`config.mk`:
```
export PLATFORM = asap7
export DESIGN_NAME = fetch_unit_flat
export DESIGN_NICKNAME = d
export VERILOG_FILES = /design/src/rtl/fetch_unit_pkg.sv /design/src/rtl/fetch_unit_if.sv /design/src/rtl/fetch_icache.sv /design/src/rtl/fetch_unit.sv /design/src/flat_wrapper.sv
export SDC_FILE = /design/constraint.sdc
export NUM_CORES = 1
export LEC_CHECK = 0
export ABC_AREA = 1
export BUFFER_PORTS_ARGS = -buffer_cell BUFx2_ASAP7_75t_R
export CORE_MARGIN = 1.5
export CORE_UTILIZATION = 30
export CORNER = WC
export CTS_BUF_LIST = BUFx16f_ASAP7_75t_R
export CTS_CLUSTER_DIAMETER = 5
export DETAILED_ROUTE_END_ITERATION = 8
export PLACE_DENSITY_LB_ADDON = 0.3
export SLEW_MARGIN = 20
export SYNTH_ARGS = -nofsm -noshare
export SYNTH_HDL_FRONTEND = slang
export SYNTH_SLANG_ARGS = --single-unit
```
`constraint.sdc`:
```
# times in ps, capacitances in fF
create_clock -name clk -period 790 [get_ports clk]
set_clock_uncertainty 10 [all_clocks]
set_input_delay 197.5 -clock clk [delete_from_list [all_inputs] [get_ports clk]]
set_output_delay 197.5 -clock clk [all_outputs]
set_load 2 [all_outputs]
```
`src/rtl/fetch_unit_pkg.sv`:
```
// rtl/fetch_unit_pkg.sv - shared widths, cache geometry and FSM encodings for the fetch unit
package fetch_unit_pkg;

    localparam int DATA_WIDTH        = 32;
    localparam int ADDR_WIDTH        = 32;
    localparam int ICACHE_LINES_DEF  = 16;
    localparam int ICACHE_INDEX_W    = $clog2(ICACHE_LINES_DEF);
    localparam int ICACHE_TAG_W      = ADDR_WIDTH - ICACHE_INDEX_W - 2;

    localparam logic TRUE  = 1'b1;
    localparam logic FALSE = 1'b0;

    typedef enum logic [1:0] {
        ST_IDLE       = 2'd0,
        ST_WAIT_MEM   = 2'd1,
        ST_FLUSH_WAIT = 2'd2
    } fetch_state_t;

endpackage

```
`src/rtl/fetch_unit_if.sv`:
```
// rtl/fetch_unit_if.sv - memory-controller fetch port and decoder issue port of the fetch unit
interface fetch_unit_if;
    import fetch_unit_pkg::*;

    logic                  out_mem_ce;
    logic [ADDR_WIDTH-1:0] out_mem_addr;
    logic [DATA_WIDTH-1:0] in_mem_data;
    logic                  in_mem_done;
    logic                  out_decode_ce;
    logic [DATA_WIDTH-1:0] out_decode_inst;
    logic [ADDR_WIDTH-1:0] out_decode_pc;

    modport master (
        output out_mem_ce, out_mem_addr, out_decode_ce, out_decode_inst, out_decode_pc,
        input  in_mem_data, in_mem_done
    );

    modport slave (
        input  out_mem_ce, out_mem_addr, out_decode_ce, out_decode_inst, out_decode_pc,
        output in_mem_data, in_mem_done
    );

endinterface

```
`src/rtl/fetch_icache.sv`:
```
// rtl/fetch_icache.sv - direct-mapped one-word-per-line instruction cache, async read, one write port
module fetch_icache
    import fetch_unit_pkg::*;
#(
    parameter int LINES   = ICACHE_LINES_DEF,
    parameter int INDEX_W = $clog2(LINES),
    parameter int TAG_W   = ADDR_WIDTH - 2 - INDEX_W
) (
    input  logic                    clk,
    input  logic                    rst,
    input  logic [ADDR_WIDTH-3:0]   rd_word,
    output logic                    hit,
    output logic [DATA_WIDTH-1:0]   rd_data,
    input  logic                    wr_en,
    input  logic [ADDR_WIDTH-3:0]   wr_word,
    input  logic [DATA_WIDTH-1:0]   wr_data
);

    logic [TAG_W-1:0]      tag_q  [LINES];
    logic [DATA_WIDTH-1:0] data_q [LINES];
    logic [LINES-1:0]      valid_q;

    logic [INDEX_W-1:0] rd_index, wr_index;
    logic [TAG_W-1:0]   rd_tag, wr_tag;

    assign rd_index = rd_word[INDEX_W-1:0];
    assign rd_tag   = rd_word[ADDR_WIDTH-3:INDEX_W];
    assign wr_index = wr_word[INDEX_W-1:0];
    assign wr_tag   = wr_word[ADDR_WIDTH-3:INDEX_W];

    assign hit     = valid_q[rd_index] && (tag_q[rd_index] == rd_tag);
    assign rd_data = data_q[rd_index];

    always_ff @(posedge clk) begin
        if (rst) begin
            valid_q <= '0;
        end else if (wr_en) begin
            valid_q[wr_index] <= TRUE;
        end
    end

    // Tag and data arrays need no reset: a line is only read once its valid bit is set.
    always_ff @(posedge clk) begin
        if (wr_en) begin
            tag_q[wr_index]  <= wr_tag;
            data_q[wr_index] <= wr_data;
        end
    end

endmodule

```
`src/rtl/fetch_unit.sv`:
```
// rtl/fetch_unit.sv - PC, icache lookup, miss fill and one-per-two-cycle issue to the decoder
module fetch_unit
    import fetch_unit_pkg::*;
#(
    parameter int                    ICACHE_LINES = ICACHE_LINES_DEF,
    parameter logic [ADDR_WIDTH-1:0] RESET_PC     = 32'h0
) (
    input  logic                  clk,
    input  logic                  rst,
    input  logic                  rdy,
    input  logic                  in_rs_isidle,
    input  logic                  in_rob_isidle,
    input  logic                  in_rob_flush,
    input  logic [ADDR_WIDTH-1:0] in_rob_target_pc,
    fetch_unit_if.master          bus
);

    localparam int INDEX_W = $clog2(ICACHE_LINES);

    fetch_state_t          state_q, state_d;
    logic [ADDR_WIDTH-1:0] pc_q;
    logic                  hit;
    logic [DATA_WIDTH-1:0] cache_inst;
    logic                  do_issue, do_req, do_fill, cache_we;

    // Fill address comes from the held request, not the PC, so a redirected PC cannot misplace the line.
    fetch_icache #(.LINES(ICACHE_LINES), .INDEX_W(INDEX_W)) u_icache (
        .clk     (clk),
        .rst     (rst),
        .rd_word (pc_q[ADDR_WIDTH-1:2]),
        .hit     (hit),
        .rd_data (cache_inst),
        .wr_en   (cache_we),
        .wr_word (bus.out_mem_addr[ADDR_WIDTH-1:2]),
        .wr_data (bus.in_mem_data)
    );

    always_ff @(posedge clk) begin
        if (rst) begin
            state_q <= ST_IDLE;
        end else if (rdy) begin
            state_q <= state_d;
        end
    end

    always_comb begin
        state_d = state_q;
        case (state_q)
            ST_IDLE:       if (do_req) state_d = ST_WAIT_MEM;
            ST_WAIT_MEM: begin
                if (bus.in_mem_done)   state_d = ST_IDLE;
                else if (in_rob_flush) state_d = ST_FLUSH_WAIT;
            end
            ST_FLUSH_WAIT: if (bus.in_mem_done) state_d = ST_IDLE;
            default:       state_d = ST_IDLE;
        endcase
    end

    // Gating on out_decode_ce holds issue to every other cycle: in_rs_isidle lags the strobe by one cycle.
    always_comb begin
        do_fill  = (state_q != ST_IDLE) && bus.in_mem_done;
        do_issue = !in_rob_flush && (state_q == ST_IDLE) && hit
                   && in_rs_isidle && in_rob_isidle && !bus.out_decode_ce;
        do_req   = !in_rob_flush && (state_q == ST_IDLE) && !hit;
        cache_we = rdy && do_fill;
    end

    always_ff @(posedge clk) begin
        if (rst) begin
            pc_q                <= RESET_PC;
            bus.out_mem_ce      <= FALSE;
            bus.out_mem_addr    <= '0;
            bus.out_decode_ce   <= FALSE;
            bus.out_decode_inst <= '0;
            bus.out_decode_pc   <= '0;
        end else if (rdy) begin
            bus.out_decode_ce <= do_issue;
            if (do_issue) begin
                bus.out_decode_inst <= cache_inst;
                bus.out_decode_pc   <= pc_q;
            end
            if (in_rob_flush) begin
                pc_q <= in_rob_target_pc;
            end else if (do_issue) begin
                pc_q <= pc_q + 32'd4;
            end
            if (do_req) begin
                bus.out_mem_ce   <= TRUE;
                bus.out_mem_addr <= {pc_q[ADDR_WIDTH-1:2], 2'b00};
            end else if (do_fill) begin
                bus.out_mem_ce   <= FALSE;
            end
        end
    end

endmodule

```
`src/flat_wrapper.sv`:
```
// flat-port wrapper written by rule: the top's interface ports become plain ports
module fetch_unit_flat import fetch_unit_pkg::*;
#(
    parameter int                    ICACHE_LINES = ICACHE_LINES_DEF,
    parameter logic [ADDR_WIDTH-1:0] RESET_PC     = 32'h0
)
  (clk, rst, rdy, in_rs_isidle, in_rob_isidle, in_rob_flush, in_rob_target_pc, bus_out_mem_ce, bus_out_mem_addr, bus_out_decode_ce, bus_out_decode_inst, bus_out_decode_pc, bus_in_mem_data, bus_in_mem_done);
  fetch_unit_if bus_i ();
  input  logic clk;
  input  logic rst;
  input  logic rdy;
  input  logic in_rs_isidle;
  input  logic in_rob_isidle;
  input  logic in_rob_flush;
  input  logic [ADDR_WIDTH-1:0] in_rob_target_pc;
  output wire logic [$bits(bus_i.out_mem_ce)-1:0] bus_out_mem_ce;
  output wire logic [$bits(bus_i.out_mem_addr)-1:0] bus_out_mem_addr;
  output wire logic [$bits(bus_i.out_decode_ce)-1:0] bus_out_decode_ce;
  output wire logic [$bits(bus_i.out_decode_inst)-1:0] bus_out_decode_inst;
  output wire logic [$bits(bus_i.out_decode_pc)-1:0] bus_out_decode_pc;
  input wire logic [$bits(bus_i.in_mem_data)-1:0] bus_in_mem_data;
  input wire logic [$bits(bus_i.in_mem_done)-1:0] bus_in_mem_done;
  assign bus_out_mem_ce = bus_i.out_mem_ce;
  assign bus_out_mem_addr = bus_i.out_mem_addr;
  assign bus_out_decode_ce = bus_i.out_decode_ce;
  assign bus_out_decode_inst = bus_i.out_decode_inst;
  assign bus_out_decode_pc = bus_i.out_decode_pc;
  assign bus_i.in_mem_data = bus_in_mem_data;
  assign bus_i.in_mem_done = bus_in_mem_done;
  fetch_unit #(.ICACHE_LINES(ICACHE_LINES), .RESET_PC(RESET_PC)) u_core (.clk(clk), .rst(rst), .rdy(rdy), .in_rs_isidle(in_rs_isidle), .in_rob_isidle(in_rob_isidle), .in_rob_flush(in_rob_flush), .in_rob_target_pc(in_rob_target_pc), .bus(bus_i));
endmodule
```
==> summary.md, run 1 <==
| Metric | Value |
|---|---|
| Combinational power share | `16.6%` |
| Cell taking the most area after synthesis | `DFFHQNx1` |
| Die height | `53.5 um` |
| Worst Path Arrival | `890 ps` |
| Most frequent cell on the critical path | `NOR2x1` |
| Type of the worst setup path | `flip-flop to flip-flop` |
| Synth top area share | `41.1%` |
| Starting density of the core | `30.2%` |
| Fin util | `33.8%` |
| Post-synthesis average cell area | `0.125 um2` |
| Die W | `53.5 um` |
| DR pass1 iterations | `4` |
| Level count of the clock H-tree | `4` |
| Failing checks | `setup timing` |
| Reg power frac | `38.8%` |
| Port Buffers | `166` |
| Worst-path clk slew | `15 ps` |
| Area grow syn2layout | `12.0%` |
| Final setup vio count | `3` |
| Count of maximum capacitance violations | `0` |
| DR WL/cell | `3.31 um` |
| Max Transition Viols Final | `0` |
| Static Leak | `11200 nW` |
| Maximum vdd drop | `2340 uV` |
| Clk sinks | `1078` |
| Setup_tns | `-1.21 ps` |
| Antenna diodes | `0` |
| Final Instance Area | `856 um2` |
| Rows | `186` |
| Post-synthesis cell type count | `39` |
| Global-route wire length before repair | `31700 um` |
| DR vias | `55000` |
| PD cells | `4790 nW/um2` |
| Nets@finish | `6322` |
| Switch share | `27.1%` |
| Hold Crit Class | `flip-flop to flip-flop` |
| Die ar. | `2860 um2` |
| Vias in the first global route | `46700` |
| Placed cell count | `6598` |
| Worst rel slew slack | `22.9%` |
| Dpl hpwl | `14400 um` |
| Slowest stage delay, CP | `108 ps` |
| Post-Syn Area | `765 um2` |
| CTS Buffer Depth | `3` |
| Vias per cell | `7.94` |
| Routed WL | `23000 um` |
| Pre-CTS setup slack | `-12.5 ps` |
| Largest net degree at the start of global routing | `75` |
| Root Driver | `BUFx16f` |
| Synth top area cells | `DFFHQNx1 (41%), AO21x1 (15%), NOR2x1 (11%), AOI21x1 (5.3%), OAI21x1 (4.9%)` |
| Unrepaired setup endpoints after global routing | `yes` |
| CTS tree | `built` |
| Fmax | `1260 MHz` |
| Fillers | `11300` |
| CTS buffer count | `142` |
| CP max-delay cell | `DFFHQNx3` |
| Synth async-reset ratio | `0%` |
| Setup crit end kind | `flip-flop` |
| GRT Util Overall | `9.24%` |
| Post-synthesis sequential area ratio | `41.1%` |
| Worst Path Max Fanout | `9` |
| Worst setup slack after layout | `-0.696 ps` |
| Clk Latency, worst-skew pair | `146 ps` |
| Status | `finished with violations` |
| Worst-margin pin slew | `247 ps` |
| Routed Antenna Nets | `0` |
| Clk pwr share | `44.6%` |
| Share of cells above drive strength 1 | `19.1%` |
| Grt ovf | `0` |
| Final Non-Filler Cells | `6928` |
| I/O pin count | `169` |
| Yosys reg bits | `1078` |
| Area post-placement | `779 um2` |
| GPL Wtd Cong | `0.565` |
| Ys flop type | `DFFHQNx1` |
| Final min period | `791 ps` |
| WP data required | `889 ps` |
| Final period util | `100%` |
| CP startpoint kind | `flip-flop` |
| DR DRC count | `0` |
| Core Region | `2530 um2` |
| Initial drt markers | `1136` |
| Synthesized netlist cell count | `6137` |
| Worst-path cell chain | `BUFx6f, INVx8, BUFx6f, BUFx3, NOR2x1, OAI21x1, INVx1, OAI21x1, NOR2x1, OAI21x1, NAND2x1, NOR2x1, NAND2x1, NOR2x1, NAND2x2, OAI21x1, NOR2x2, BUFx6f, BUFx12f, AND2x2, NOR2x1` |
| Pint | `2.98 mW` |
| Fin. Hold Viols | `0` |
| Yosys warns | `1` |
| Sw Pwr | `1.11 mW` |
synth_stat cells, drive strengths merged, types with 19 or more instances:
library cell	n
AND2	180
AND3	220
AO21	1298
AO221	19
AOI21	347
AOI221	24
BUF	521
DFFHQN	1078
INV	492
NAND2	272
NAND3	26
NOR2	1001
OA21	200
OA211	36
OAI21	324
OR3	25
XOR2	21
power groups by stage:
| stage | clock (mW) | sequential, mW | combinational (mW) |
|---|---|---|---|
| after floorplan | 0 | 1.61 | 0.568 |
| final | 1.83 | 1.59 | 0.682 |
| after detailed placement | 0 | 1.62 | 0.665 |
| after global routing | 1.89 | 1.59 | 0.715 |
| after global placement | 0 | 1.62 | 0.663 |
| after CTS | 1.84 | 1.59 | 0.669 |
cell families after synthesis:
logic type      after synthesis  synth area share [%]
xor+xnor                     21                 0.440
simple gates               1742                  20.3
buf+inv                    1013                  8.21
flops                      1078                  41.1
other cells                   1               0.00572
compound gates             2282                  29.9
cell usage in the layout, fill, tap and decap left out, drive strengths merged:
cell type,Yosys,layout
TIELO,1,2
CKINVDC,0,18
AOI21,347,347
AOI211,6,6
AOI221,24,24
AND3,220,220
AND2,180,180
NOR3,8,8
BUF,521,650
AND4,2,2
OR3,25,25
NAND2,272,272
NAND3,26,26
AO221,19,19
OR4,3,3
NOR2,1001,1001
INV,492,575
OA21,200,200
AO32,12,12
AO22,4,4
AND5,1,1
OAI21,324,324
AOI22,12,12
AO21,1298,1298
DFFHQN,1078,1078
OR2,4,4
XOR2,21,21
OA211,36,36
what timing repair did:
action | 4_1_cts | 5_1_grt
setup buffers | 0 | 53
endpoints found under the setup margin | 53 | 113
gates cloned | 0 | 12
pin swaps | 1 | 24
gates resized for setup | 12 | 98
hold buffers | 0 | 0
state kept, by name, summed over array words and instances, names as in the netlist, named ones only:
name,flops
u_core.u_icache.data_q,512
u_core.bus.out_decode_ce,1
u_core.u_icache.valid_q,16
u_core.bus.out_mem_addr,30
u_core.bus.out_mem_ce,1
u_core.bus.out_decode_pc,32
u_core.bus.out_decode_inst,32
u_core.pc_q,32
u_core.u_icache.tag_q,416
u_core.state_q,2
metrics by stage:
stage	total power, mW	hold slack [ps]
after floorplan	2.18	65.7
after global placement	2.28	68.4
after detailed placement	2.29	70.1
after CTS	4.09	70.7
after global routing	4.20	71.5
final	4.10	68.7
worst paths after layout:
path	from	cells after the start	end	slack, ps
setup / recovery	flip-flop	21	u_core.bus.out_mem_addr[18]	-0.7
setup reg to reg	flip-flop	21	u_core.bus.out_mem_addr[18]	-0.7
hold / removal	u_core.u_icache.valid_q[0]	1	u_core.u_icache.valid_q[0]	69
hold reg to reg	u_core.u_icache.valid_q[0]	1	u_core.u_icache.valid_q[0]	69
final cells by class:
| type | count | area (um2) | area share [%] |
|---|---|---|---|
| tap | 560 | 16.3 | 1.91 |
| sequential | 1078 | 315 | 36.7 |
| multi-input combinational | 4045 | 388 | 45.3 |
| timing repair buffer | 489 | 49.8 | 5.82 |
| timing repair inverter | 1 | 0.117 | 0.0136 |
| tie | 2 | 0.0875 | 0.0102 |
| inverter | 492 | 22.2 | 2.60 |
| clock inverter | 100 | 13.4 | 1.57 |
| clock buffer | 161 | 51.6 | 6.03 |
metal layers:
metal  track usage, %  wire, um  vias up
M7                  0         0        -
M6                  0         0        0
M5               1.28       416        0
M4               1.76      1790      368
M3               19.7     11600     2913
M2               21.8      9170    31200
M1                  -         -    20500
critical path, delay by kind of cell (launching register included):
family	cells	cell delay, ps
and+or+nand+nor	10	261
buffers and inverters	7	226
AOI/OAI and AO/OA	4	135
DFF	1	108
Power figures use the tool's default switching activity.
==> run 2: changes to the inputs <==
==> constraint.sdc (replaced) <==
# times in ps, capacitances in fF
create_clock -name clk -period 790 [get_ports clk]
set_clock_uncertainty 10 [all_clocks]
set_input_delay 158 -clock clk [delete_from_list [all_inputs] [get_ports clk]]
set_output_delay 158 -clock clk [all_outputs]
set_load 2 [all_outputs]
==> run 2 against run 1 <==
The flow now finishes without violations; first-iteration DRC count down 6.3%; critical path depth down 5; global-route usage up 0.090 points; worst hold slack better by 0.082 ps; combinational power about the same; die area unchanged; critical endpoint is now u_core.pc_q[28]; highest routed layer unchanged.
==> summary.md, run 2 (synthesis results as in run 1) <==
| Metric | Value |
|---|---|
| Status | `finished, final reports clean` |
| GPL Wtd Cong | `0.564 (-0.18%)` |
| Worst Path Max Fanout | `21 (+12)` |
| Flip-flop count of the largest register after layout | `512 (unchanged)` |
| Final period util | `98.9% (-1.2 points)` |
| DR vias | `55200 (+0.35%)` |
| WL M2 | `9160 um (-0.17%)` |
| Register with the most flip-flops | `u_core.u_icache.data_q` |
| Largest net degree at the start of global routing | `72 (-4.0%)` |
| Setup crit end kind | `flip-flop` |
| Worst-path clk slew | `18 ps (+3 ps)` |
| Worst-margin pin slew | `254 ps (+7.81 ps)` |
| Hold_buf cts | `0 (unchanged)` |
| Port Buffers | `166 (unchanged)` |
| Worst Path Arrival | `891 ps (about the same)` |
| Global-route wire length before repair | `31900 um (+0.69%)` |
| I/O pin count | `169 (unchanged)` |
| Static Leak | `11100 nW (-1.1%)` |
| Fin. Hold Viols | `0 (unchanged)` |
| Fillers | `11400 (+0.80%)` |
| Final min period | `781 ps (-9.74 ps)` |
| Rows | `186 (unchanged)` |
| Pre-CTS setup slack | `-14.9 ps (-2.39 ps)` |
| Clk Latency, worst-skew pair | `147 ps (about the same)` |
| Unrepaired setup endpoints after global routing | `yes` |
| Fin util | `33.7% (-0.11 points)` |
| WP data required | `900 ps (+11 ps)` |
| Count of maximum capacitance violations | `0 (unchanged)` |
| Level count of the clock H-tree | `4 (unchanged)` |
| Maximum vdd drop | `2910 uV (+24%)` |
| PD cells | `4780 nW/um2 (-0.10%)` |
| WL M3 | `11400 um (-2.0%)` |
| Die W | `53.5 um (unchanged)` |
| Most frequent cells in the layout | `AO21x1 (1298), DFFHQNx1 (1070), NOR2x1 (998)` |
| CP startpoint kind | `flip-flop` |
| Antenna diodes | `0 (unchanged)` |
| Grt ovf | `0 (unchanged)` |
| Initial drt markers | `1065 (-6.3%)` |
| Root Driver | `BUFx16f` |
| Share of cells above drive strength 1 | `18.6% (-0.47 points)` |
| GRT Util Overall | `9.34% (+0.090 points)` |
| Vias in the first global route | `47300 (+1.2%)` |
| Worst rel slew slack | `20.5% (-2.4 points)` |
| Die height | `53.5 um (unchanged)` |
| Nets@finish | `6289 (-0.52%)` |
| Clk sinks | `1078 (unchanged)` |
| DR pass1 iterations | `4 (unchanged)` |
| Hold Crit Class | `input port to flip-flop` |
| Routed Antenna Nets | `0 (unchanged)` |
| Largest registers | `u_core.u_icache.data_q (512), u_core.u_icache.tag_q (416)` |
| WL M4 | `1940 um (+8.4%)` |
| Die ar. | `2860 um2 (unchanged)` |
| Area grow syn2layout | `11.6%` |
| Core Region | `2530 um2 (unchanged)` |
| Worst hold margin | `68.8 ps (+0.0823 ps)` |
| DR WL/cell | `3.34 um (+0.76%)` |
| Max Transition Viols Final | `0 (unchanged)` |
| CTS tree | `built` |
| Fmax | `1280 MHz (+1.2%)` |
| CTS buffer count | `141 (-0.70%)` |
| Setup_tns | `0 ps (+1.21 ps)` |
| Type of the worst setup path | `flip-flop to flip-flop` |
| R2r setup slk | `9 ps (+10 ps)` |
| Total Power | `4.08 mW (-0.43%)` |
| CTS Buffer Depth | `3 (unchanged)` |
| Routed WL | `23000 um (+0.31%)` |
| Worst setup slack after layout | `9.04 ps (+9.74 ps)` |
| Most common cell after layout, fill and taps aside | `AO21x1` |
| DR DRC count | `0 (unchanged)` |
| Final setup vio count | `0 (-3)` |
| Vias per cell | `8.00 (+0.80%)` |
| Dpl hpwl | `14500 um (+0.32%)` |
| Starting density of the core | `30.2% (unchanged)` |
==> run 2: critical path, cell delays in order, from the launching register on <==
cell and delay (ps):
DFFHQNx3 142, INVx5 27, BUFx10 45, OAI21x1 37, OAI21x1 33, NOR2x1 33
NOR3x1 45, NOR2x1 31, NAND2x1 27, NOR2x1 32, NAND3x2 36, BUFx3 43
NOR3x2 35, BUFx12f 41, BUFx3 40, OAI21x1 22, AOI21x1 22
==> run 2: area by class of cell <==
cell class,count,area [um2],share of cell area [%]
Multi-Input combinational cell,4045,388,45.4
Sequential cell,1078,315,36.9
Clock buffer,159,51.0,5.98
Timing Repair Buffer,456,47.2,5.53
Inverter,492,22.3,2.61
Tap cell,560,16.3,1.91
Clock inverter,103,13.9,1.63
Timing Repair inverter,2,0.190,0.0222
Tie cell,2,0.0875,0.0103
==> run 2: per-stage QoR <==
step / cell area, um2 / instances
global route: 853 / 6897
floorplan: 765 / 6138
finish: 853 / 6897
CTS: 846 / 6877
detailed placement: 779 / 6603
global placement: 779 / 6603
==> run 2: repair_timing <==
item                                   4_1_cts  5_1_grt
cloned                                       6       10
setup buffers                                7       10
pin swaps                                    1       28
endpoints found under the hold margin        0        0
setup endpoints to repair                   97      111
resized for setup                           24       98
==> run 2: worst paths after layout <==
check / start / end / cells past startpoint
max: flip-flop / u_core.pc_q[28] / 16
min: bus_in_mem_data[7] / u_core.u_icache.data_q[12][7] / 2
max reg2reg: flip-flop / u_core.pc_q[28] / 16
min reg2reg: u_core.u_icache.valid_q[0] / u_core.u_icache.valid_q[0] / 1
==> run 2: metal layers <==
layer / up-vias / track usage (%) / share of wire, %
M7: - / 0 / 0
M5: 0 / 1.72 / 2.6
M4: 412 / 2.05 / 8.4
M6: 0 / 0 / 0
M3: 3035 / 19.6 / 49
M1: 20400 / - / -
M2: 31300 / 21.8 / 40
==> run 2: power by group <==
| part | leakage, nW | switching, mW | internal (mW) |
|---|---|---|---|
| registers | 3320 | 0.0851 | 1.50 |
| clock network | 1280 | 0.678 | 1.13 |
| logic | 6460 | 0.342 | 0.336 |
| total | 11100 | 1.10 | 2.97 |
==> run 3: changes to the inputs <==
- REMOVE_ABC_BUFFERS: not set -> 1
- SLEW_MARGIN: 20 -> not set
==> run 3 against run 2 <==
The flow now finishes with violations (setup timing); sequential power about the same; fmax down 2.5%; cell count up 0.29%; count of clock-buffer cells in the layout unchanged; routed wire length down 4.2%; worst hold slack better by 3.8 ps; clock power down 2%; die area unchanged; final area about the same; combinational power down 2%; via count about the same; first-iteration DRC count up 16%.
==> summary.md, run 3 (synthesis results as in run 1) <==
| Metric | Value |
|---|---|
| Status | `finished with violations` |
| Failing checks | `setup timing` |
| Initial drt markers | `1240 (+16%)` |
| Cell count of the worst reg-to-reg path | `21 (+5)` |
| Setup crit end kind | `flip-flop` |
| Count of maximum capacitance violations | `0 (unchanged)` |
| Core Region | `2530 um2 (unchanged)` |
| Worst rel slew slack | `7.71% (-13 points)` |
| Total Power | `4.03 mW (-1.3%)` |
| GPL Wtd Cong | `0.563 (-0.20%)` |
| WP data required | `886 ps (-14 ps)` |
| Largest registers | `u_core.u_icache.data_q (512), u_core.u_icache.tag_q (416)` |
| Most frequent cells in the layout | `AO21x1 (1298), DFFHQNx1 (1070), NOR2x1 (986)` |
| DR DRC count | `0 (unchanged)` |
| Final period util | `101% (+2.5 points)` |
| Fillers | `11400 (+0.14%)` |
| Fmax | `1250 MHz (-2.5%)` |
| Antenna diodes | `0 (unchanged)` |
| Final setup vio count | `24 (+24)` |
| Placed cell count | `6596 (-0.11%)` |
| Die W | `53.5 um (unchanged)` |
| Hold_buf cts | `0 (unchanged)` |
| Most common cell after layout, fill and taps aside | `AO21x1` |
| Dpl hpwl | `13400 um (-7.3%)` |
| Flip-flop count of the largest register after layout | `512 (unchanged)` |
| Die ar. | `2860 um2 (unchanged)` |
| Worst R2R End | `u_core.pc_q[6]` |
| Grt ovf | `0 (unchanged)` |
| Largest net degree at the start of global routing | `86 (+19%)` |
| Worst-path clk slew | `16 ps (-2 ps)` |
| Die height | `53.5 um (unchanged)` |
| Maximum vdd drop | `2540 uV (-13%)` |
| Starting density of the core | `30.2% (unchanged)` |
| Final Non-Filler Cells | `6917 (+0.29%)` |
| Area post-placement | `778 um2 (about the same)` |
| Clk sinks | `1078 (unchanged)` |
| Clk Latency, worst-skew pair | `141 ps (-5 ps)` |
| Port Buffers | `166 (unchanged)` |
| Static Leak | `11200 nW (+0.82%)` |
| Area grow syn2layout | `11.7% (about the same)` |
| Fin util | `33.7% (about the same)` |
| Max Transition Viols Final | `0 (unchanged)` |
| DR vias | `55200 (+0.016%)` |
| Root Driver | `BUFx16f` |
| Routed WL | `22100 um (-4.2%)` |
| Worst Path Arrival | `897 ps (+6 ps)` |
| Level count of the clock H-tree | `4 (unchanged)` |
| CP Capture Point | `u_core.pc_q[6]` |
| GRT Util Overall | `8.83% (-0.50 points)` |
| CP startpoint kind | `flip-flop` |
| Nets@finish | `6317 (+0.45%)` |
| Hold Crit Class | `flip-flop to flip-flop` |
| DR WL/cell | `3.19 um (-4.4%)` |
| Global-route wire length before repair | `30800 um (-3.7%)` |
| Share of cells above drive strength 1 | `19.0% (+0.38 points)` |
| Type of the worst setup path | `flip-flop to flip-flop` |
| Unrepaired setup endpoints after global routing | `yes` |
| CTS tree | `built` |
| Vias in the first global route | `47400 (+0.25%)` |
| Register with the most flip-flops | `u_core.u_icache.data_q` |
| Final Instance Area | `854 um2 (about the same)` |
| CTS buffer count | `141 (unchanged)` |
| Fin. Hold Viols | `0 (unchanged)` |
| Worst-margin pin slew | `295 ps (+40.8 ps)` |
| I/O pin count | `169 (unchanged)` |
| Worst Path Max Fanout | `16 (-24%)` |
| Worst hold margin | `72.6 ps (+3.76 ps)` |
| Vias per cell | `7.98 (-0.27%)` |
| Worst setup slack after layout | `-11.1 ps (-20.1 ps)` |
| CTS Buffer Depth | `3 (unchanged)` |
| DR pass1 iterations | `4 (unchanged)` |
| Rows | `186 (unchanged)` |
| Routed Antenna Nets | `0 (unchanged)` |
| R2r setup slk | `-11 ps (-20 ps)` |
| PD cells | `4720 nW/um2 (-1.3%)` |
| Final min period | `801 ps (+20.1 ps)` |
-- run 3: per-stage QoR --
stage / setup TNS [ps] / setup slack [ps]
finish: -97.3 / -11.1
global route: -884 / -22.8
CTS: -1.60 / -1.60
detailed placement: -252 / -13.8
global placement: -223 / -15.6
floorplan: -1248240 / -3503
-- run 3: worst min-delay path by stage --
| stage | depth (start not counted) | endpoint | slack (ps) | start |
|---|---|---|---|---|
| CTS | 2 | u_core.u_icache.data_q[10][7] | 55 | bus_in_mem_data[7] |
| floorplan | 1 | u_core.u_icache.valid_q[0] | 64 | u_core.u_icache.valid_q[0] |
| global placement | 1 | u_core.u_icache.valid_q[0] | 70 | u_core.u_icache.valid_q[0] |
| global route | 2 | u_core.u_icache.data_q[7][7] | 64 | bus_in_mem_data[7] |
| detailed placement | 1 | u_core.u_icache.valid_q[0] | 71 | u_core.u_icache.valid_q[0] |
| finish | 1 | u_core.u_icache.valid_q[0] | 73 | u_core.u_icache.valid_q[0] |
-- run 3: what timing repair did --
action,in CTS,in global routing
resized for setup,17,103
pin swaps,4,24
endpoints found under the setup margin,77,129
setup buffers,7,44
gates cloned,0,17
-- run 3: cell type report --
cell class              count  area, um2  area share, %
clock buffers             159       51.0           5.97
clock inverters            95       11.2           1.31
inverters                 492       22.2           2.60
multi-input cells        4045        389           45.5
flip-flops and latches   1078        315           36.8
well taps                 560       16.3           1.91
tie cells                   2     0.0875         0.0102
repair buffers            484       49.8           5.83
repair inverters            2      0.190         0.0222
-- run 3: per-layer routing --
metal | track usage (%) | vias up | wire length, um
M1 | - | 20500 | -
M2 | 22.0 | 31300 | 9220
M3 | 17.5 | 3069 | 10400
M4 | 2.07 | 322 | 1970
M5 | 1.31 | 2 | 457
M6 | 0 | 0 | 0
M7 | 0 | - | 0
-- run 3: worst max-delay path, stage by stage (launching register included) --
cell and delay (ps):
DFFHQNx3 110, BUFx12f 43, BUFx12f 32, BUFx12f 30, BUFx3 36, AOI21x1 21
OAI21x1 22, NAND2x1 31, INVx1 21, NOR2x1 21, OAI21x1 17, NAND2x1 38
NOR2x1 26, NAND2x1 25, NOR2x1 27, NAND2x2 48, NOR2x2 28, AOI21x1 32
BUFx6f 46, BUFx12f 40, OAI21x1 18, NOR2x1 19
-- run 3: power breakdown --
part / internal [mW] / switching [mW] / total, mW
logic: 0.335 / 0.328 / 0.670
registers: 1.50 / 0.0855 / 1.59
clock network: 1.12 / 0.652 / 1.77
